$ cat src/rtl/icache.sv
// icache: direct-mapped, one-word-per-frame instruction cache with a
// two-state IDLE/FETCH fill controller.
// Optional fetch statistics are enabled by defining ICACHE_STATS_EN;
// without it, hit_count and miss_count read constant zero.
module icache #(
   parameter int SETS = 16
) (
   input  logic        CLK,
   input  logic        nRST,
   input  logic        imemREN,
   input  logic [31:0] imemaddr,
   output logic        ihit,
   output logic [31:0] imemload,
   output logic        iREN,
   output logic [31:0] iaddr,
   input  logic        iwait,
   input  logic [31:0] iload,
   output logic [31:0] hit_count,
   output logic [31:0] miss_count
);

   localparam int INDEX_W = $clog2(SETS);
   localparam int TAG_W   = 32 - 2 - INDEX_W;

   typedef enum logic {IDLE, FETCH} state_t;

   state_t state_q, state_d;

   logic [SETS-1:0]  valid_q;
   logic [TAG_W-1:0] tag_q  [SETS];
   logic [31:0]      data_q [SETS];

   logic [INDEX_W-1:0] index;
   logic [TAG_W-1:0]   addrTag;
   logic               fillEn;
   logic               unusedOffset;

   // The byte offset never selects anything since every frame holds one word.
   assign unusedOffset = ^imemaddr[1:0];

   assign index   = imemaddr[2 +: INDEX_W];
   assign addrTag = imemaddr[31 -: TAG_W];

   // A fill only completes when the datapath still wants the word and memory has it.
   assign fillEn = (state_q == FETCH) && imemREN && !iwait;

   // Hit detection and data return; hits are only reported while idle.
   always_comb begin
      ihit     = 1'b0;
      imemload = 32'h0;
      if ((state_q == IDLE) && imemREN && valid_q[index] && (tag_q[index] == addrTag)) begin
         ihit     = 1'b1;
         imemload = data_q[index];
      end
   end

   // Next-state logic and memory-side request outputs.
   always_comb begin
      state_d = state_q;
      iREN    = 1'b0;
      iaddr   = 32'h0;
      unique case (state_q)
         IDLE: begin
            if (imemREN && !ihit) begin
               state_d = FETCH;
            end
         end
         FETCH: begin
            iREN  = 1'b1;
            iaddr = {imemaddr[31:2], 2'b00};
            if (!imemREN || !iwait) begin
               state_d = IDLE;
            end
         end
         default: state_d = IDLE;
      endcase
   end

   // State register; a reset mid-fill drops straight back to IDLE.
   always_ff @(posedge CLK or negedge nRST) begin
      if (!nRST) begin
         state_q <= IDLE;
      end else begin
         state_q <= state_d;
      end
   end

   // Valid bits are the only per-frame state cleared by reset.
   always_ff @(posedge CLK or negedge nRST) begin
      if (!nRST) begin
         valid_q <= '0;
      end else if (fillEn) begin
         valid_q[index] <= 1'b1;
      end
   end

   // Tag and data storage is left uninitialised; the valid bit guards it.
   always_ff @(posedge CLK) begin
      if (fillEn) begin
         tag_q[index]  <= addrTag;
         data_q[index] <= iload;
      end
   end

`ifdef ICACHE_STATS_EN
   logic [31:0] hitCnt_q, hitCnt_d;
   logic [31:0] missCnt_q, missCnt_d;

   // Saturating counters: hits per ihit cycle, misses per IDLE->FETCH move.
   always_comb begin
      hitCnt_d  = hitCnt_q;
      missCnt_d = missCnt_q;
      if (ihit && (hitCnt_q != 32'hFFFF_FFFF)) begin
         hitCnt_d = hitCnt_q + 32'd1;
      end
      if ((state_q == IDLE) && (state_d == FETCH) && (missCnt_q != 32'hFFFF_FFFF)) begin
         missCnt_d = missCnt_q + 32'd1;
      end
   end

   // Statistic registers cleared by reset.
   always_ff @(posedge CLK or negedge nRST) begin
      if (!nRST) begin
         hitCnt_q  <= 32'h0;
         missCnt_q <= 32'h0;
      end else begin
         hitCnt_q  <= hitCnt_d;
         missCnt_q <= missCnt_d;
      end
   end

   assign hit_count  = hitCnt_q;
   assign miss_count = missCnt_q;
`else
   assign hit_count  = 32'h0;
   assign miss_count = 32'h0;
`endif

endmodule

$ cat config.mk
export PLATFORM = ihp-sg13g2
export DESIGN_NAME = icache
export DESIGN_NICKNAME = d
export VERILOG_FILES = /design/src/rtl/icache.sv
export SDC_FILE = /design/constraint.sdc
export NUM_CORES = 1
export LEC_CHECK = 0
export BUFFER_PORTS_ARGS = -buffer_cell sg13g2_buf_2
export CAP_MARGIN = 15
export CORE_ASPECT_RATIO = 1.2
export CORE_MARGIN = 25
export CORE_UTILIZATION = 61
export DETAILED_ROUTE_END_ITERATION = 7
export PLACE_DENSITY_LB_ADDON = 0.05
export SLEW_MARGIN = 20
export SYNTH_ARGS = -nofsm -noshare
export SYNTH_HDL_FRONTEND = slang
export SYNTH_SLANG_ARGS = --single-unit
$ cat constraint.sdc
create_clock -name CLK -period 2.4 [get_ports CLK]
set_input_delay 0.36 -clock CLK [delete_from_list [all_inputs] [get_ports CLK]]
set_output_delay 0.36 -clock CLK [all_outputs]
set_load 0.005 [all_outputs]
==> metrics.md, run 1 <==
| Metric | Value |
|---|---|
| Final hold slack | `0.154 ns` |
| Placed Cells | `4,205` |
| ANT cells | `0` |
| Grt ovf | `0` |
| Clk network pwr share | `0.360` |
| Seq. cell area | `46,300 µm²` |
| Gate power share | `0.078` |
| Row count | `106` |
| Sequential power share | `0.562` |
| Lkg Pwr | `2940 nW` |
| Wl on Metal2 | `90.4 mm` |
| Slowest cell on the critical path | `a221oi_1` |
| H-tree depth | `5` |
| Cells after Synth | `2,924` |
| Ports | `198` |
| Sequential area share after synthesis | `0.561` |
| Avg Vias per Cell | `6.24` |
| Crit path time final | `2.67 ns` |
| Clk buf depth | `4` |
| CTS tree | `done` |
| Worst Path Arrival | `2.31 ns` |
| CTS Root Cell | `buf_16` |
| CP Capture Type | `output pin` |
| Starting DRT DRC Count | `1,363` |
| Startpoint type of the worst setup path | `input port` |
| Required @ worst endpoint | `2.04 ns` |
| Multi-input logic area | `31,100 µm²` |
| Peak VDD IR | `5.57 mV` |
| Wire length on Metal3 | `72.0 mm` |
| Psw | `0.00707 W` |
| Synth top cells by count | `975 x mux2_1, 945 x dfrbpq_1, 263 x mux4_1, 194 x buf_1, 109 x buf_2` |
| Synth area leader | `dfrbpq_1` |
| Die Width | `386 µm` |
| IO buf count | `129` |
| Max-fanout violation count | `1` |
| Netlist Area Pre-Place | `82,500 µm²` |
| Ratio of final minimum period to clock period | `1.11` |
| Int Power | `0.0367 W` |
| Fin worst setup slack | `-0.268 ns` |
| Final setup vio count | `33` |
| Initial antenna violation count | `1` |
| Synth top area cells | `dfrbpq_1 56%, mux2_1 21%, mux4_1 12%, buf_16 1.9%, buf_1 1.7%` |
| Status | `complete, but fails checks` |
| Largest net degree at the start of global routing | `17` |
| Clk_skew | `0.00952 ns` |
| Total wire length | `167 mm` |
| Vias after detailed routing | `27,400` |
| Reg clk slew, reported paths | `0.02 ns` |
| Die Ht | `453 µm` |
| Die ar. | `175,000 µm²` |
| Worst-Skew Late Latency | `0.41 ns` |
| Hold Violations, Final | `0` |
| Share of cells above drive strength 1 | `0.132` |
| Non-Filler Instances | `4,399` |
| Vias in the first global route | `29,500` |
| Netlist cell types | `37` |
| Max Clock Freq | `375 MHz` |
| 1st-pass router iterations | `5` |
| Final #Nets | `4,458` |
| Placed cell area | `91,700 µm²` |
| First-pass GRT wire length | `243 mm` |
| Dpl hpwl | `125 mm` |
| CTS Sinks | `945` |
| Max-Cap Viols | `0` |
| # Taps | `0` |
| Sw frac | `0.161` |
| Share of the synthesized area in the top cell type | `0.561` |
| # fillers | `4,953` |
| Fin area | `101,000 µm²` |
| Yosys warns | `1` |
| Worst-Margin Slew | `0.539 ns` |
| Worst-path cell chain | `buf_4, buf_16, buf_4, mux2_1, a22oi_1, o21ai_1, a221oi_1, nand2_1, nor4_2, and4_2, buf_16, buf_1, buf_8, and3_1, buf_2` |
| Avg WL per Cell | `37.9 µm` |
| Mean Syn Cell Area | `28.2 µm²` |
| Relative slew slack | `0.785` |
| Post-CTS Hold Buffers | `0` |
| Synthesized flop and latch total | `945` |
| DRC errors left | `0` |
| Antenna Violating Nets Remaining | `0` |
| Crit-path max FO | `8` |
| GPL Wtd Cong | `0.562` |
| Core area | `134,000 µm²` |
| Failing checks | `fanout limit, setup timing` |
| TritonCTS buffer count | `168` |
| Pins Over Slew Limit | `0` |
| Most used DFF post-synth | `dfrbpq_1` |
| Critical path type | `input port to output pin` |
| Initial core utilization | `0.614` |
| Layout Area Growth over Synthesis | `22.1%` |
| RSZ-0062 raised after global routing | `yes` |
| PwrDens | `435 nW/µm²` |
| GRT Resource Usage Total | `0.122` |
| Hold Crit Class | `input port to register` |
| Most common cell in the netlist | `mux2_1` |
| Crit-path max cell delay | `0.25 ns` |
| Metal4 WL post-DR | `3.81 mm` |
## through the flow
stage                     setup TNS (ns)  total power [W]  setup WS, ns   util
after floorplan                        0           0.0271         0.253      -
after global placement            -12.97           0.0279        -0.409  0.683
after detailed placement          -16.65           0.0280        -0.662  0.683
after CTS                          -8.08           0.0438        -0.273  0.749
after global routing              -12.12           0.0448        -0.395  0.750
final                              -7.45           0.0438        -0.268  0.750
## worst max-delay path: cells and delay by family
family	cells	cell delay [ns]
buffers and inverters	7	0.65
and+or+nand+nor	4	0.59
AOI/OAI and AO/OA	3	0.49
muxes	1	0.18
## metal layers
metal   part of all wire  vias up  GRT usage
Metal1                 -    13700          -
Metal2              0.54    13300      0.305
Metal3              0.43      496      0.190
Metal4             0.023       12    0.00369
Metal5            0.0025        -   0.000994
## power by group through the flow
stage	registers (W)	logic [W]	clock network, W
floorplan	0.0244	0.00264	0
global placement	0.0246	0.00322	0
detailed placement	0.0247	0.00327	0
CTS	0.0246	0.00335	0.0158
global route	0.0247	0.00366	0.0164
finish	0.0246	0.00341	0.0158
## sequential cells by signal (all words and copies together), names as in the netlist
register	cells
data_q	512
tag_q	416
state_q	1
valid_q	16
## final cells by class
cell class                      instances  area share
Clock buffer                          178      0.0802
Clock inverter                          1   0.0000541
Inverter                               23     0.00153
Multi-Input combinational cell       1562       0.309
Sequential cell                       945       0.460
Tie cell                              994      0.0717
Timing Repair Buffer                  696      0.0774
## repair_timing
item | in CTS | in global routing
pin swaps | 12 | 7
setup buffers | 14 | 3
gates resized for setup | 62 | 20
setup endpoints to repair | 33 | 33
## path summary, 6_finish.rpt
path	from	end	slack (ns)	cells after the start
min reg2reg	valid_q[2]	valid_q[2]	0.31	1
max reg2reg	state_q	data_q[6][19]	0.19	8
max in group asynchronous	nRST	valid_q[9]	1.94	2
max	imemaddr[2]	imemload[1]	-0.27	15
min in group asynchronous	nRST	state_q	0.17	1
min	iload[19]	data_q[7][19]	0.15	2
## logic make-up (layout without fill, tap and decap cells)
family,count (synthesis),in the layout,share of synthesized area
XOR/XNOR,27,27,0.00475
AO/OA/AOI/OAI,58,58,0.00724
flip-flops,945,945,0.561
AND/OR/NAND/NOR,226,226,0.0259
multiplexers,1251,1251,0.339
other,2,994,0.000176
buffers and inverters,415,898,0.0613
## layout by cell type, fill, tap and decap left out, types with 7 or more instances in the layout
cell type	Yosys	final
mux4_1	263	263
nand2b_1	15	15
nor2_1	47	47
buf_2	109	234
nor2b_1	7	7
a221oi_1	7	7
and3_1	33	33
xor2_1	7	7
a22oi_1	8	8
nand3_1	15	15
tielo	1	66
buf_1	194	329
dfrbpq_1	945	936
buf_4	36	34
nand2_1	23	23
nor3_1	20	19
inv_1	15	16
mux2_2	13	13
buf_16	34	199
mux2_1	975	975
xnor2_1	20	20
or2_1	18	18
tiehi	1	928
buf_8	19	78
nand4_1	14	14
a21oi_1	15	15
o21ai_1	23	23
and2_1	18	18
dfrbpq_2	0	9
No activity file was read; power rests on OpenSTA's default activity.
==> run 2, diff against run 1 <==
ABC_AREA = 1   (was default)
==> run 2 against run 1 <==
Effect of this change:
- the run still ends with fanout limit, setup timing unresolved
- sequential cell count stayed put
- combinational power is 14% lower
- synthesized cell count is 71% higher
- first-iteration DRC count is 91% higher
- critical path depth is 7 higher
==> metrics.md, run 2 <==
| Metric | Value |
|---|---|
| H-tree depth | `5 (unchanged)` |
| Pins Over Slew Limit | `0 (unchanged)` |
| Max reg flops | `512 (unchanged)` |
| Yosys warns | `1 (unchanged)` |
| Cells after Synth | `4,990 (+71%)` |
| Initial antenna violation count | `1 (unchanged)` |
| Psw | `0.00755 W (+6.8%)` |
| GPL Wtd Cong | `0.518 (-7.8%)` |
| Placed Cells | `6,470 (+54%)` |
| Sequential power share | `0.568 (+0.006)` |
| Starting DRT DRC Count | `2,598 (+91%)` |
| Antenna Violating Nets Remaining | `0 (unchanged)` |
| Sw frac | `0.174 (+0.0122)` |
| Die ar. | `173,000 µm² (-0.79%)` |
| TritonCTS buffer count | `168 (unchanged)` |
| CTS Sinks | `945 (unchanged)` |
| Vias in the first global route | `38,000 (+29%)` |
| # fillers | `5,699 (+15%)` |
| Tot Pwr | `0.0435 W (-0.73%)` |
| Clk_skew | `0.00805 ns (-0.00147 ns)` |
| Biggest register | `data_q` |
| Synth top cells by count | `1,431 x nand2_1, 945 x dfrbpq_1, 908 x o21ai_1, 325 x buf_1, 300 x nor2_1` |
| Hold Crit Class | `input port to register` |
| Sequential area share after synthesis | `0.567 (+0.00515)` |
| Ports | `198 (unchanged)` |
| Mean Syn Cell Area | `16.4 µm² (-42%)` |
| Fin worst setup slack | `-0.159 ns (+0.109 ns)` |
| Row count | `105 (-0.94%)` |
| Netlist cell types | `32 (-14%)` |
| Startpoint type of the worst setup path | `input port` |
| Final #Nets | `6,726 (+51%)` |
| Status | `complete, but fails checks` |
| Commonest non-fill, non-tap cell in the layout | `nand2_1` |
| First-pass GRT wire length | `272 mm (+12%)` |
| Max-Cap Viols | `0 (unchanged)` |
| Worst-Skew Late Latency | `0.41 ns (about the same)` |
| Worst-Margin Slew | `0.370 ns (-0.169 ns)` |
| GRT Resource Usage Total | `0.132 (+0.00999)` |
| IO buf count | `129 (unchanged)` |
| Core area | `132,000 µm² (-1.4%)` |
| DRC errors left | `0 (unchanged)` |
| Relative slew slack | `0.852 (+0.0674)` |
| Metal4 WL post-DR | `9.01 mm (+140%)` |
| PwrDens | `431 nW/µm² (-0.86%)` |
| Die Width | `384 µm (-0.39%)` |
| Fin area | `101,000 µm² (+0.13%)` |
| Die Ht | `451 µm (-0.40%)` |
| Largest registers | `data_q (512), tag_q (416), valid_q (16)` |
| Wl on Metal2 | `94.6 mm (+4.6%)` |
| Worst-path cell chain | `buf_8, nor2_2, buf_8, buf_16, buf_16, buf_8, nand2_2, nand2_2, nor2_2, nor2_2, nor2_2, buf_1, a21oi_2, nand2b_1, nor2b_1, nand2_1, nor2_2, nand2_2, buf_16, buf_4, nor3_2, buf_2` |
| Avg WL per Cell | `27.1 µm (-28%)` |
| Synthesized flop and latch total | `945 (unchanged)` |
| Hold Violations, Final | `0 (unchanged)` |
| Crit-path max FO | `9 (+1)` |
| Vias after detailed routing | `38,800 (+41%)` |
| Commonest non-fill, non-tap cells in the layout | `1,424 x nand2_1, 945 x dfrbpq_1, 928 x tiehi, 908 x o21ai_1, 662 x buf_1` |
| Post-CTS Hold Buffers | `0 (unchanged)` |
| Setup TNS | `-3.97 ns (+3.48 ns)` |
| Critical path type | `input port to output pin` |
| Int Power | `0.0359 W (-2.2%)` |
| Netlist Area Pre-Place | `81,700 µm² (-0.90%)` |
| Max-fanout violation count | `2 (+1)` |
| Reg clk slew, reported paths | `0.02 ns (about the same)` |
| Wire length on Metal3 | `77.2 mm (+7.3%)` |
| Clk buf depth | `4 (unchanged)` |
| Initial core utilization | `0.617 (+0.00294)` |
| Required @ worst endpoint | `2.04 ns (about the same)` |
| Crit-path max cell delay | `0.12 ns (-0.13 ns)` |
| CTS tree | `done` |
| CP dominant cell by count | `nor2_2` |
| Peak VDD IR | `18.7 mV (+240%)` |
| Synth area leader | `dfrbpq_1` |
| Share of the synthesized area in the top cell type | `0.567 (+0.00515)` |
| Gate power share | `0.068 (-0.010)` |
| Layout Area Growth over Synthesis | `23.4%` |
| CTS Root Cell | `buf_16` |
| Util after Layout | `0.761 (+0.0114)` |
| Final setup vio count | `33 (unchanged)` |
| Most common cell in the netlist | `nand2_1` |
| Lkg Pwr | `2650 nW (-10%)` |
| Grt ovf | `0 (unchanged)` |
| Max Clock Freq | `391 MHz (+4.3%)` |
| Ratio of final minimum period to clock period | `1.07 (-0.0454)` |
| CP Capture Type | `output pin` |
| # Taps | `0 (unchanged)` |
| Slowest cell on the critical path | `buf_4` |
| Crit path time final | `2.56 ns (-0.109 ns)` |
| RSZ-0062 raised after global routing | `yes` |
| Avg Vias per Cell | `5.82 (-6.7%)` |
| Clk network pwr share | `0.364 (+0.004)` |
| Dpl hpwl | `135 mm (+8.6%)` |
| Delay-heaviest family, CP | `simple AND/OR/NAND/NOR gates` |
| Total wire length | `181 mm (+8.6%)` |
| Worst Path Arrival | `2.20 ns (-0.11 ns)` |
| Non-Filler Instances | `6,668 (+52%)` |
| Placed cell area | `92,100 µm² (+0.48%)` |
| Synth top area cells | `dfrbpq_1 57%, nand2_1 13%, o21ai_1 10%, a22oi_1 3.5%, buf_1 2.9%` |
| Most used DFF post-synth | `dfrbpq_1` |
| Share of cells above drive strength 1 | `0.107 (-0.0246)` |
| Worst path buffer plus inverter count | `9 (+2)` |
| 1st-pass router iterations | `6 (+1)` |
| Largest net degree at the start of global routing | `17 (unchanged)` |
| Failing checks | `fanout limit, setup timing` |
-- run 2: cell types whose count changed after synthesis, moves of 131 or more --
cell     previous run  this run
a22oi_1             8       264
nand2_1            23      1431
buf_1             194       325
o21ai_1            23       908
mux2_1            975         0
mux4_1            263         0
a21oi_1            15       197
nor2_1             47       300
-- run 2: power groups by stage --
stage                     sequential (W)  clock [W]  combinational (W)
after global placement            0.0248          0            0.00267
after CTS                         0.0247     0.0158            0.00285
final                             0.0247     0.0158            0.00294
after floorplan                   0.0246          0            0.00204
after global routing              0.0248     0.0164            0.00331
after detailed placement          0.0248          0            0.00279
-- run 2: layout make-up --
| cell class | instances | area (µm²) | area share |
|---|---|---|---|
| clock buffer | 178 | 8070 | 0.0801 |
| inverter | 136 | 820 | 0.00814 |
| sequential | 945 | 46300 | 0.459 |
| multi-input combinational | 3411 | 29000 | 0.288 |
| clock inverter | 1 | 5.44 | 0.0000540 |
| timing repair buffer | 1002 | 9410 | 0.0933 |
| tie | 994 | 7210 | 0.0716 |
| antenna | 1 | 5.44 | 0.0000540 |
-- run 2: worst register-to-register path, stage delays in order (launching register included) --
cell,delay (ns)
dfrbpq_1,0.39
nand3b_1,0.30
inv_1,0.20
buf_1,0.16
nand3_1,0.29
buf_1,0.31
buf_1,0.26
o21ai_1,0.13
-- run 2: repair_timing --
item | CTS | global route
resized for setup | 38 | 36
gates cloned | 0 | 0
setup buffers | 10 | 8
endpoints found under the setup margin | 33 | 35
pin swaps | 15 | 33
-- run 2: worst paths after layout --
check	from	to	slack, ns	cells past startpoint
setup / recovery	imemaddr[3]	imemload[4]	-0.16	22
hold / removal	iload[5]	data_q[6][5]	0.15	3
setup reg to reg	state_q	data_q[3][16]	0.22	7
hold reg to reg	data_q[6][28]	data_q[6][28]	0.28	2
max in group asynchronous	nRST	valid_q[4]	1.61	3
min in group asynchronous	nRST	valid_q[14]	0.19	1
-- run 2: metrics by stage --
stage	worst slack [ns]	hold slack (ns)
after floorplan	0.405	0.263
after global placement	-0.427	0.276
after detailed placement	-0.424	0.280
after CTS	-0.182	0.0800
after global routing	-0.339	0.0685
final	-0.159	0.147
-- run 2: logic make-up after synthesis --
kind of cell | count (synthesis) | synth area share
flip-flops | 945 | 0.567
AND/OR/NAND/NOR | 2030 | 0.193
buffers and inverters | 632 | 0.0802
other | 2 | 0.000178
XOR/XNOR | 4 | 0.000711
AO/OA/AOI/OAI | 1377 | 0.159
-- run 2: layer usage --
metal   share of wire  global-route usage  vias up
Metal4          0.050             0.00649       19
Metal2           0.52               0.328    17900
Metal3           0.43               0.205     1214
Metal5        0.00068                   0        -
Metal1              -                   -    19700
==> run 3, diff against run 2 <==
CORE_ASPECT_RATIO = default   (was 1.2)
CORE_UTILIZATION = 67   (was 61)
CTS_BUF_LIST = sg13g2_buf_4   (was default)
clock period = 3.2 ns   (was 2.4 ns; I/O delays follow)
==> run 3 against run 2 <==
Effect of this change:
- the flow finishes with violations (fanout limit)
- via count is 0.25% lower
- final cell count is 0.54% lower
- non-clock buffer count is 149 lower
==> metrics.md, run 3 (synthesis gave the netlist of run 2 again) <==
| Metric | Value |
|---|---|
| GRT Resource Usage Total | `0.138 (+0.00568)` |
| CTS Sinks | `945 (unchanged)` |
| Max-Cap Viols | `0 (unchanged)` |
| Wire length on Metal3 | `75.5 mm (-2.3%)` |
| Worst-path cell chain | `buf_4, buf_2, buf_1, buf_1, nand3_1, nand2_1, nor2_1, nor2_1, nor2_2, nand3_1, inv_1, nor3_2, nand2_1, nor2_2, nand2_2, buf_8, buf_1, nor3_2, buf_2` |
| Wl on Metal2 | `88.0 mm (-7.0%)` |
| Reg-to-reg setup timing slack | `0.73 ns (+0.51 ns)` |
| ANT cells | `0 (-1)` |
| Grt ovf | `0 (unchanged)` |
| CTS tree | `done` |
| Lkg Pwr | `2150 nW (-19%)` |
| Placed Cells | `6,326 (-2.2%)` |
| Die Width | `399 µm (+3.9%)` |
| # Taps | `0 (unchanged)` |
| Crit path time final | `3.03 ns` |
| Clk_skew | `0.0150 ns (+0.00700 ns)` |
| Final #Nets | `6,617 (-1.6%)` |
| Ports | `198 (unchanged)` |
| Ratio of final minimum period to clock period | `0.947` |
| Max reg flops | `512 (unchanged)` |
| Core area | `121,000 µm² (-8.5%)` |
| GPL Wtd Cong | `0.515 (-0.46%)` |
| Worst-Skew Late Latency | `0.62 ns (+0.21 ns)` |
| Row count | `92 (-12%)` |
| Largest registers | `data_q (512), tag_q (416), valid_q (16)` |
| Die ar. | `159,000 µm² (-8.0%)` |
| CTS Root Cell | `buf_4` |
| Delay-heaviest family, CP | `buffers and inverters` |
| Hold Violations, Final | `0 (unchanged)` |
| Hold Crit Start | `iload[19]` |
| DRC errors left | `0 (unchanged)` |
| PwrDens | `276 nW/µm² (-36%)` |
| Relative slew slack | `0.709 (-0.143)` |
| Max Clock Freq | `330 MHz` |
| FF-to-FF Start | `state_q` |
| 1st-pass router iterations | `6 (unchanged)` |
| Required @ worst endpoint | `2.72 ns (+0.68 ns)` |
| TritonCTS buffer count | `208 (+24%)` |
| Vias after detailed routing | `38,700 (-0.25%)` |
| Hold Path Cell Cnt | `3 (unchanged)` |
| Crit-path max cell delay | `0.22 ns (+0.10 ns)` |
| Final hold slack | `0.0906 ns (-0.0563 ns)` |
| Worst path buffer plus inverter count | `8 (-1)` |
| Highest routed layer | `Metal5` |
| Slowest cell on the critical path | `buf_1` |
| Worst r2r path cells | `8 (+1)` |
| Dpl ws | `0.0299 ns (+0.454 ns)` |
| First-pass GRT wire length | `264 mm (-3.1%)` |
| CP Capture Type | `output pin` |
| Avg Vias per Cell | `5.84 (+0.29%)` |
| Crit-path max FO | `8 (-1)` |
| Min-Delay Endpoint | `data_q[13][19]` |
| Metal4 WL post-DR | `9.99 mm (+11%)` |
| Biggest register | `data_q` |
| Layout Area Growth over Synthesis | `14.7%` |
| Initial antenna violation count | `1 (unchanged)` |
| Largest net degree at the start of global routing | `17 (unchanged)` |
| Initial core utilization | `0.674 (+0.0571)` |
| IO buf count | `129 (unchanged)` |
| Pins Over Slew Limit | `0 (unchanged)` |
| Dpl hpwl | `133 mm (-2.1%)` |
| Max-fanout violation count | `1 (-1)` |
| Final setup vio count | `0 (-100%)` |
| Peak VDD IR | `7.24 mV (-61%)` |
| Total wire length | `173 mm (-4.1%)` |
| # fillers | `5,380 (-5.6%)` |
| RSZ-0062 raised after global routing | `no` |
| Worst-Margin Slew | `0.730 ns (+0.360 ns)` |
| Die Ht | `399 µm (-11%)` |
| Fin worst setup slack | `0.169 ns (+0.328 ns)` |
| Hold Crit Class | `input port to register` |
| Reg-to-reg endpoint | `tag_q[8][3]` |
| Commonest non-fill, non-tap cell in the layout | `nand2_1` |
| Critical path type | `input port to output pin` |
| Vias in the first global route | `37,500 (-1.4%)` |
| Avg WL per Cell | `26.2 µm (-3.6%)` |
| Failing checks | `fanout limit` |
| CP dominant cell by count | `buf_1` |
| Starting DRT DRC Count | `2,471 (-4.9%)` |
| Share of cells above drive strength 1 | `0.0965 (-0.0107)` |
| Worst Path Arrival | `2.55 ns (+0.35 ns)` |
| Setup TNS | `0 ns (+3.97 ns)` |
| Commonest non-fill, non-tap cells in the layout | `1,431 x nand2_1, 945 x dfrbpq_1, 928 x tiehi, 908 x o21ai_1, 603 x buf_1` |
| Reg clk slew, reported paths | `0.05 ns (+0.03 ns)` |
| Antenna Violating Nets Remaining | `0 (unchanged)` |
| Status | `complete, but fails checks` |
| H-tree depth | `5 (unchanged)` |
| Startpoint type of the worst setup path | `input port` |
| Clk buf depth | `4 (unchanged)` |
| Non-Filler Instances | `6,632 (-0.54%)` |
[run 3: cell count changes in the layout (fill, tap and decap cells not counted), sizes merged]
cell / delta
antennanp: -1
dlygate4sd3: +11
inv: +83
buf: -129
[run 3: final cells by class]
class                   count  area [µm²]  area share
flip-flops and latches    945       46300       0.494
multi-input cells        3411       28900       0.308
tie cells                 994        7210      0.0770
repair buffers            853        6980      0.0744
clock buffers             209        3030      0.0324
inverters                 136         820     0.00875
clock inverters            84         503     0.00536
[run 3: power breakdown]
part,internal [W],switching (W)
registers,0.0179,0.000517
clock network,0.00250,0.00288
logic,0.000742,0.00130
[run 3: how the worst max path moves through the flow]
stage / from / cells past startpoint / to
after detailed placement: imemaddr[3] / 21 / imemload[26]
after global placement: imemaddr[3] / 20 / imemload[12]
after floorplan: imemaddr[2] / 18 / imemload[22]
final: imemaddr[2] / 19 / imemload[9]
after CTS: imemaddr[3] / 21 / imemload[26]
after global routing: imemaddr[2] / 21 / imemload[11]
[run 3: metal layers]
metal	global-route usage	up-vias
Metal4	0.00623	6
Metal2	0.339	17900
Metal1	-	19500
Metal5	0	-
Metal3	0.217	1319
[run 3: repair_timing]
| item | in CTS | in global routing |
|---|---|---|
| endpoints found under the hold margin | 1 | 18 |
| hold buffers | 1 | 10 |
| resized for setup | 0 | 13 |
| setup buffers | 0 | 2 |
| setup endpoints to repair | 0 | 33 |
[run 3: worst reg2reg max path: cells and delay by family, from the launching register on]
family | cells | stage delay, ns
DFF | 1 | 0.37
buffers and inverters | 5 | 1.00
and+or+nand+nor | 2 | 0.83
AOI/OAI and AO/OA | 1 | 0.12
[run 3: through the flow]
stage	total power [W]	utilization	instance area, µm²
global placement	0.0204	0.742	89900
global route	0.0267	0.773	93700
floorplan	0.0200	-	88900
detailed placement	0.0206	0.742	89900
finish	0.0259	0.773	93700
CTS	0.0257	0.771	93500
